--- config.mk ---
export PLATFORM = ihp-sg13g2
export DESIGN_NAME = debug_dump_serializer
export DESIGN_NICKNAME = d
export VERILOG_FILES = /design/src/rtl/debug_dump_serializer.sv
export SDC_FILE = /design/constraint.sdc
export NUM_CORES = 2
export LEC_CHECK = 0
export ABC_AREA = 1
export ABC_CLOCK_PERIOD_IN_PS = 2200
export BUFFER_PORTS_ARGS = -buffer_cell sg13g2_buf_2
export CORE_ASPECT_RATIO = 0.75
export CORE_MARGIN = 22
export CORE_UTILIZATION = 50
export DETAILED_ROUTE_END_ITERATION = 10
export PLACE_DENSITY_LB_ADDON = 0.1
export SETUP_SLACK_MARGIN = 0.15
export SYNTH_ARGS = -nofsm -noshare
export SYNTH_HDL_FRONTEND = slang
export SYNTH_SLANG_ARGS = --single-unit
--- constraint.sdc ---
create_clock -name i_clk -period 2.2 [get_ports i_clk]
set_clock_uncertainty 0.1 [all_clocks]
set_input_delay 0.22 -clock i_clk [delete_from_list [all_inputs] [get_ports i_clk]]
set_output_delay 0.22 -clock i_clk [all_outputs]
set_load 0.02 [all_outputs]
--- src/rtl/debug_dump_serializer.sv ---
// debug_dump_serializer
//   Captures a NUM_WORDS x WORD_BITS snapshot on request and streams it,
//   word 0 first and least-significant byte first, into a UART transmitter.
//   The transmitter handshake is start/done-tick based.
//   Handshake: o_tx_start is a single-cycle pulse and o_tx_data is valid in
//   that cycle. o_tx_data then stays stable until the transmitter returns
//   i_tx_done_tick. A done tick is only accepted after the pulse cycle, while
//   the byte is outstanding. Ticks at any other time are ignored.
//   Optional feature macro: DUMP_CHECKSUM_EN. When it is defined, the bytes
//   are followed by one XOR checksum byte covering every data byte.
//   o_dbg_state exposes the FSM state for debug visibility.
`timescale 1ns/1ps

module debug_dump_serializer #(
  parameter int NUM_WORDS = 33,
  parameter int WORD_BITS = 32
) (
  input  logic                           i_clk,
  input  logic                           i_rst_n,
  input  logic                           i_start,
  input  logic                           i_abort,
  input  logic [NUM_WORDS*WORD_BITS-1:0] i_snapshot,
  input  logic                           i_tx_done_tick,
  output logic [7:0]                     o_tx_data,
  output logic                           o_tx_start,
  output logic                           o_busy,
  output logic                           o_done,
  output logic [2:0]                     o_dbg_state
);

  localparam int BYTES_WORD = WORD_BITS / 8;
  localparam int WIDX_W     = (NUM_WORDS > 1) ? $clog2(NUM_WORDS) : 1;
  localparam int BIDX_W     = (BYTES_WORD > 1) ? $clog2(BYTES_WORD) : 1;
  localparam int SEL_W      = (NUM_WORDS * WORD_BITS > 1) ? $clog2(NUM_WORDS * WORD_BITS) : 1;

`ifdef DUMP_CHECKSUM_EN
  typedef enum logic [2:0] {
    ST_IDLE = 3'd0,
    ST_SEND = 3'd1,
    ST_WAIT = 3'd2,
    ST_CSUM = 3'd3,
    ST_DONE = 3'd4
  } state_e;
`else
  typedef enum logic [2:0] {
    ST_IDLE = 3'd0,
    ST_SEND = 3'd1,
    ST_WAIT = 3'd2,
    ST_DONE = 3'd4
  } state_e;
`endif

  state_e                         state_q;
  logic [NUM_WORDS*WORD_BITS-1:0] shadow_q;
  logic [WIDX_W-1:0]              word_idx_q;
  logic [BIDX_W-1:0]              byte_idx_q;
  logic [7:0]                     tx_data_q;
  logic                           tx_start_q;
  logic                           busy_q;
  logic                           done_q;
`ifdef DUMP_CHECKSUM_EN
  logic [7:0]                     csum_q;
`endif

  logic [WIDX_W-1:0] word_idx_d;
  logic [BIDX_W-1:0] byte_idx_d;
  logic [SEL_W-1:0]  sel_off;
  logic [7:0]        next_byte_d;
  logic              last_byte_of_word;
  logic              last_word;

  // Next byte position (byte within word, then word) and the shadow byte it selects.
  always_comb begin
    last_byte_of_word = (byte_idx_q == BIDX_W'(BYTES_WORD - 1));
    last_word         = (word_idx_q == WIDX_W'(NUM_WORDS - 1));
    if (last_byte_of_word) begin
      byte_idx_d = '0;
      word_idx_d = word_idx_q + WIDX_W'(1);
    end else begin
      byte_idx_d = byte_idx_q + BIDX_W'(1);
      word_idx_d = word_idx_q;
    end
    sel_off     = SEL_W'((int'(word_idx_d) * BYTES_WORD + int'(byte_idx_d)) * 8);
    next_byte_d = shadow_q[sel_off +: 8];
  end

  // Dump sequencer with registered outputs. Abort overrides everything except reset.
  always_ff @(posedge i_clk or negedge i_rst_n) begin
    if (!i_rst_n) begin
      state_q    <= ST_IDLE;
      shadow_q   <= '0;
      word_idx_q <= '0;
      byte_idx_q <= '0;
      tx_data_q  <= '0;
      tx_start_q <= 1'b0;
      busy_q     <= 1'b0;
      done_q     <= 1'b0;
`ifdef DUMP_CHECKSUM_EN
      csum_q     <= '0;
`endif
    end else if (i_abort) begin
      state_q    <= ST_IDLE;
      word_idx_q <= '0;
      byte_idx_q <= '0;
      tx_data_q  <= '0;
      tx_start_q <= 1'b0;
      busy_q     <= 1'b0;
      done_q     <= 1'b0;
`ifdef DUMP_CHECKSUM_EN
      csum_q     <= '0;
`endif
    end else begin
      case (state_q)
        ST_IDLE: begin
          tx_start_q <= 1'b0;
          done_q     <= 1'b0;
          if (i_start) begin
            // Byte 0 comes straight from the input, so the first pulse goes out right after capture.
            shadow_q   <= i_snapshot;
            word_idx_q <= '0;
            byte_idx_q <= '0;
            tx_data_q  <= i_snapshot[7:0];
            tx_start_q <= 1'b1;
            busy_q     <= 1'b1;
`ifdef DUMP_CHECKSUM_EN
            csum_q     <= i_snapshot[7:0];
`endif
            state_q    <= ST_SEND;
          end
        end
        ST_SEND: begin
          tx_start_q <= 1'b0;
          state_q    <= ST_WAIT;
        end
        ST_WAIT: begin
          if (i_tx_done_tick) begin
            if (last_word && last_byte_of_word) begin
`ifdef DUMP_CHECKSUM_EN
              tx_data_q  <= csum_q;
              tx_start_q <= 1'b1;
              state_q    <= ST_CSUM;
`else
              done_q     <= 1'b1;
              state_q    <= ST_DONE;
`endif
            end else begin
              word_idx_q <= word_idx_d;
              byte_idx_q <= byte_idx_d;
              tx_data_q  <= next_byte_d;
              tx_start_q <= 1'b1;
`ifdef DUMP_CHECKSUM_EN
              csum_q     <= csum_q ^ next_byte_d;
`endif
              state_q    <= ST_SEND;
            end
          end
        end
`ifdef DUMP_CHECKSUM_EN
        ST_CSUM: begin
          // The first CSUM cycle carries the pulse; an acknowledge is only valid after it.
          tx_start_q <= 1'b0;
          if (i_tx_done_tick && !tx_start_q) begin
            done_q  <= 1'b1;
            state_q <= ST_DONE;
          end
        end
`endif
        ST_DONE: begin
          done_q  <= 1'b0;
          busy_q  <= 1'b0;
          state_q <= ST_IDLE;
        end
        default: begin
          tx_start_q <= 1'b0;
          busy_q     <= 1'b0;
          done_q     <= 1'b0;
          state_q    <= ST_IDLE;
        end
      endcase
    end
  end

  assign o_tx_data   = tx_data_q;
  assign o_tx_start  = tx_start_q;
  assign o_busy      = busy_q;
  assign o_done      = done_q;
  assign o_dbg_state = state_q;

endmodule

==> impl_metrics.tcl <==
set metrics [dict create \
    clock-sinks 1078 \
    htreeDepth 5 \
    rsz0062_at_grt "true" \
    worstMarginPinSlew_ps 502 \
    io_buffers 1074 \
    wl_um 325000 \
    vias 47000 \
    nets 8151 \
    drtAntennaViolNets 0 \
    gp_congestion 0.632 \
    grt_max_degree 17 \
    cts_tree "built" \
    core.rowCount 96 \
    maxSlewViolCount 0 \
    multi_input_area_sq_um 32300 \
    slowest_delay_ps 230 \
    p_seq_share_pct 53.3 \
    synth_top_area_share_pct 58.9 \
    p_leak_nw 4400 \
    cts_root_buf "buf_16" \
    synth-simple-area-share_pct 9.12 \
    drive_gt1_share_pct 22.4 \
    hold-worst-slack_ps 188 \
    track_usage_pct 18.4 \
    metal2_length_um 153000 \
    dr_wl_metal3_um 148000 \
    violations "max-fanout violations" \
    power_switching_mw 18.0 \
    p_comb_share_pct 21.9 \
    synth_nets 5349 \
    n_tap_cell 0 \
    clkPwrFrac_pct 24.7 \
    start_util_pct 50.6 \
    crit_path_cell_trace "buf_2 > nand3_1 > buf_4 > nand2_2 > buf_2 > buf_1 > nand3_1 > nand3_1 > buf_4 > nor2b_1 > nor2_1 > nand2_2 > nand2_1 > nand3_1 > a21oi_1" \
    powerDensity_nw_per_um2 596 \
    total_power_mw 77.2 \
    metal4WireLength_um 23400 \
    dr.pass1.iters 5 \
    fp.dieW_um 533 \
    post-route-util_pct 73.0 \
    dp.cells 5827 \
    cp_top_family "buffers and inverters" \
    hp-start "shadow_q[925]" \
    dieArea_sq_um 219000 \
    worst_slack_ps 140 \
    wire_per_inst_um 45.7 \
    io_pins 1075 \
    crit_required_ps 2390 \
    hold_viol 0 \
    grt_pass1_wl_um 445000 \
    synthXorXnorAreaFrac_pct 0.0485 \
    drv_cap 0 \
    pre_cts_ws_ps -109 \
    post-route-min-period_ps 2060 \
    fill_cells 6761 \
    drv_fanout 1 \
    drc 0 \
    synth_cell_type_count 32 \
    ys.flop_type "dfrbpq_1" \
    grt_overflow_total 0 \
    crit_type "flip-flop to flip-flop" \
    syn_area_sq_um 89700 \
    drt_iter0_drc 3780 \
    critPathLaunchType "flip-flop" \
    cp_slowest_cell "buf_1" \
    hp-class "flip-flop to flip-flop" \
    clk_latency_ps 410 \
    max_freq_mhz 485 \
    period_share_pct 93.6 \
    status "complete, but fails checks" \
    timing.rr.start "byte_idx_q[1]" \
    core_area_sq_um 177000 \
    timing.critical_path.buf_inv 5 \
    synth_comb_area_leader "multiplexers" \
    avgSynthCellArea_sq_um 20.9 \
    syn_inst 4288 \
    antenna_found_initial 8 \
    yosysTopAreaCell "dfrbpq_1" \
    switching_share_pct 23.4 \
    synthMuxAreaShare_pct 18.1 \
    cts_buffers 184 \
    path_max_fanout 8 \
    ys_warn_count 1 \
    synth.area.top_cells "dfrbpq_1, mux2_1, a22oi_1" \
    finalSetupViolations 0 \
    viasPerCell 6.62 \
    die_y_um 411 \
    peakVddDrop_v 0.0149 \
    clockBufferDepth 4 \
    arrival_ps 2250 \
    startpoint "byte_idx_q[1]" \
    final_common_cell "buf_2" \
    ys_seq_area_share_pct 58.9 \
    fin_cells 7103 \
    critical_path.most_common_cell "nand3_1" \
    seq_area_sq_um 52800 \
    synth_compound_area_share_pct 8.49 \
    slew-limit-headroom_pct 80.0 \
    grt_pass1_vias 48600 \
    critPathCaptureType "flip-flop" \
    fin_area_sq_um 130000 \
    ys_ff_latch 1078 \
    setup_tns_ps 0 \
    final_cell_mix "buf_2, dfrbpq_1, dlygate4sd3_1" \
    area_growth_syn_to_layout_pct 44.3 \
    hpwl_um 232000 \
    dpl_cell_area_sq_um 103000 \
    p_int_mw 59.2 \
    clkTransAtPathRegs_ps 30 \
]
==> power groups by stage <==
stage / Clock, mW / Combinational [mW] / Sequential (mW)
global route: 19.6 / 18.1 / 41.6
global placement: 0 / 14.8 / 41.0
CTS: 18.8 / 16.2 / 40.9
floorplan: 0 / 9.69 / 39.8
finish: 19.1 / 16.9 / 41.2
detailed placement: 0 / 14.9 / 41.0
==> final cells by class <==
cell class,instances,share of cell area (%)
Timing Repair Buffer,2936,26.8
Inverter,185,0.804
Clock buffer,191,6.69
Antenna cell,7,0.0294
Multi-Input combinational cell,2705,24.9
Sequential cell,1078,40.8
Clock inverter,1,0.00560
==> path summary, 6_finish.rpt <==
kind	end	slack, ps	cells past startpoint
min in group asynchronous	shadow_q[550]	240	2
max	o_tx_data[6]	140	15
max in group asynchronous	shadow_q[14]	1010	5
max reg2reg	o_tx_data[6]	140	15
min reg2reg	shadow_q[925]	190	2
min	shadow_q[925]	190	2
==> synthesized netlist by cell type, drive strengths merged (10+ instances only) <==
| cell type | instances |
|---|---|
| dfrbpq | 1078 |
| mux2 | 895 |
| nor2 | 415 |
| a22oi | 409 |
| nand2 | 409 |
| buf | 320 |
| a21oi | 281 |
| inv | 185 |
| nand3 | 152 |
| o21ai | 57 |
| nor2b | 30 |
| nor3 | 21 |
| nand4 | 10 |
==> flip-flops by register name (all words and copies together) (netlist names) <==
signal       cells
byte_idx_q       2
o_busy           1
o_dbg_state      3
o_done           1
o_tx_data        8
o_tx_start       1
shadow_q      1056
word_idx_q       6
==> metal layers <==
layer / GRT usage, % / part of all wire (%)
Metal3: 30.2 / 46
Metal4: 2.73 / 7.2
Metal5: 0.00763 / 0.11
Metal2: 42.2 / 47
==> tightest hold or removal path: stages (launching register included) <==
cell and delay, ps:
dfrbpq_1 170, inv_1 30, a21oi_1 50
==> kinds of logic after synthesis <==
family          Yosys count
flops                  1078
xor+xnor                  3
simple gates           1053
buf+inv                 505
mux                     895
compound gates          754
==> repair_timing <==
action                     4_1_cts  5_1_grt
hold buffers                  1059        0
gates resized for setup         36       41
setup endpoints to repair        8      131
hold endpoints to repair      1068        0
setup buffers                    8       10
pin swaps                        6       18
gates cloned                     0        0
Power figures use the tool's default switching activity.
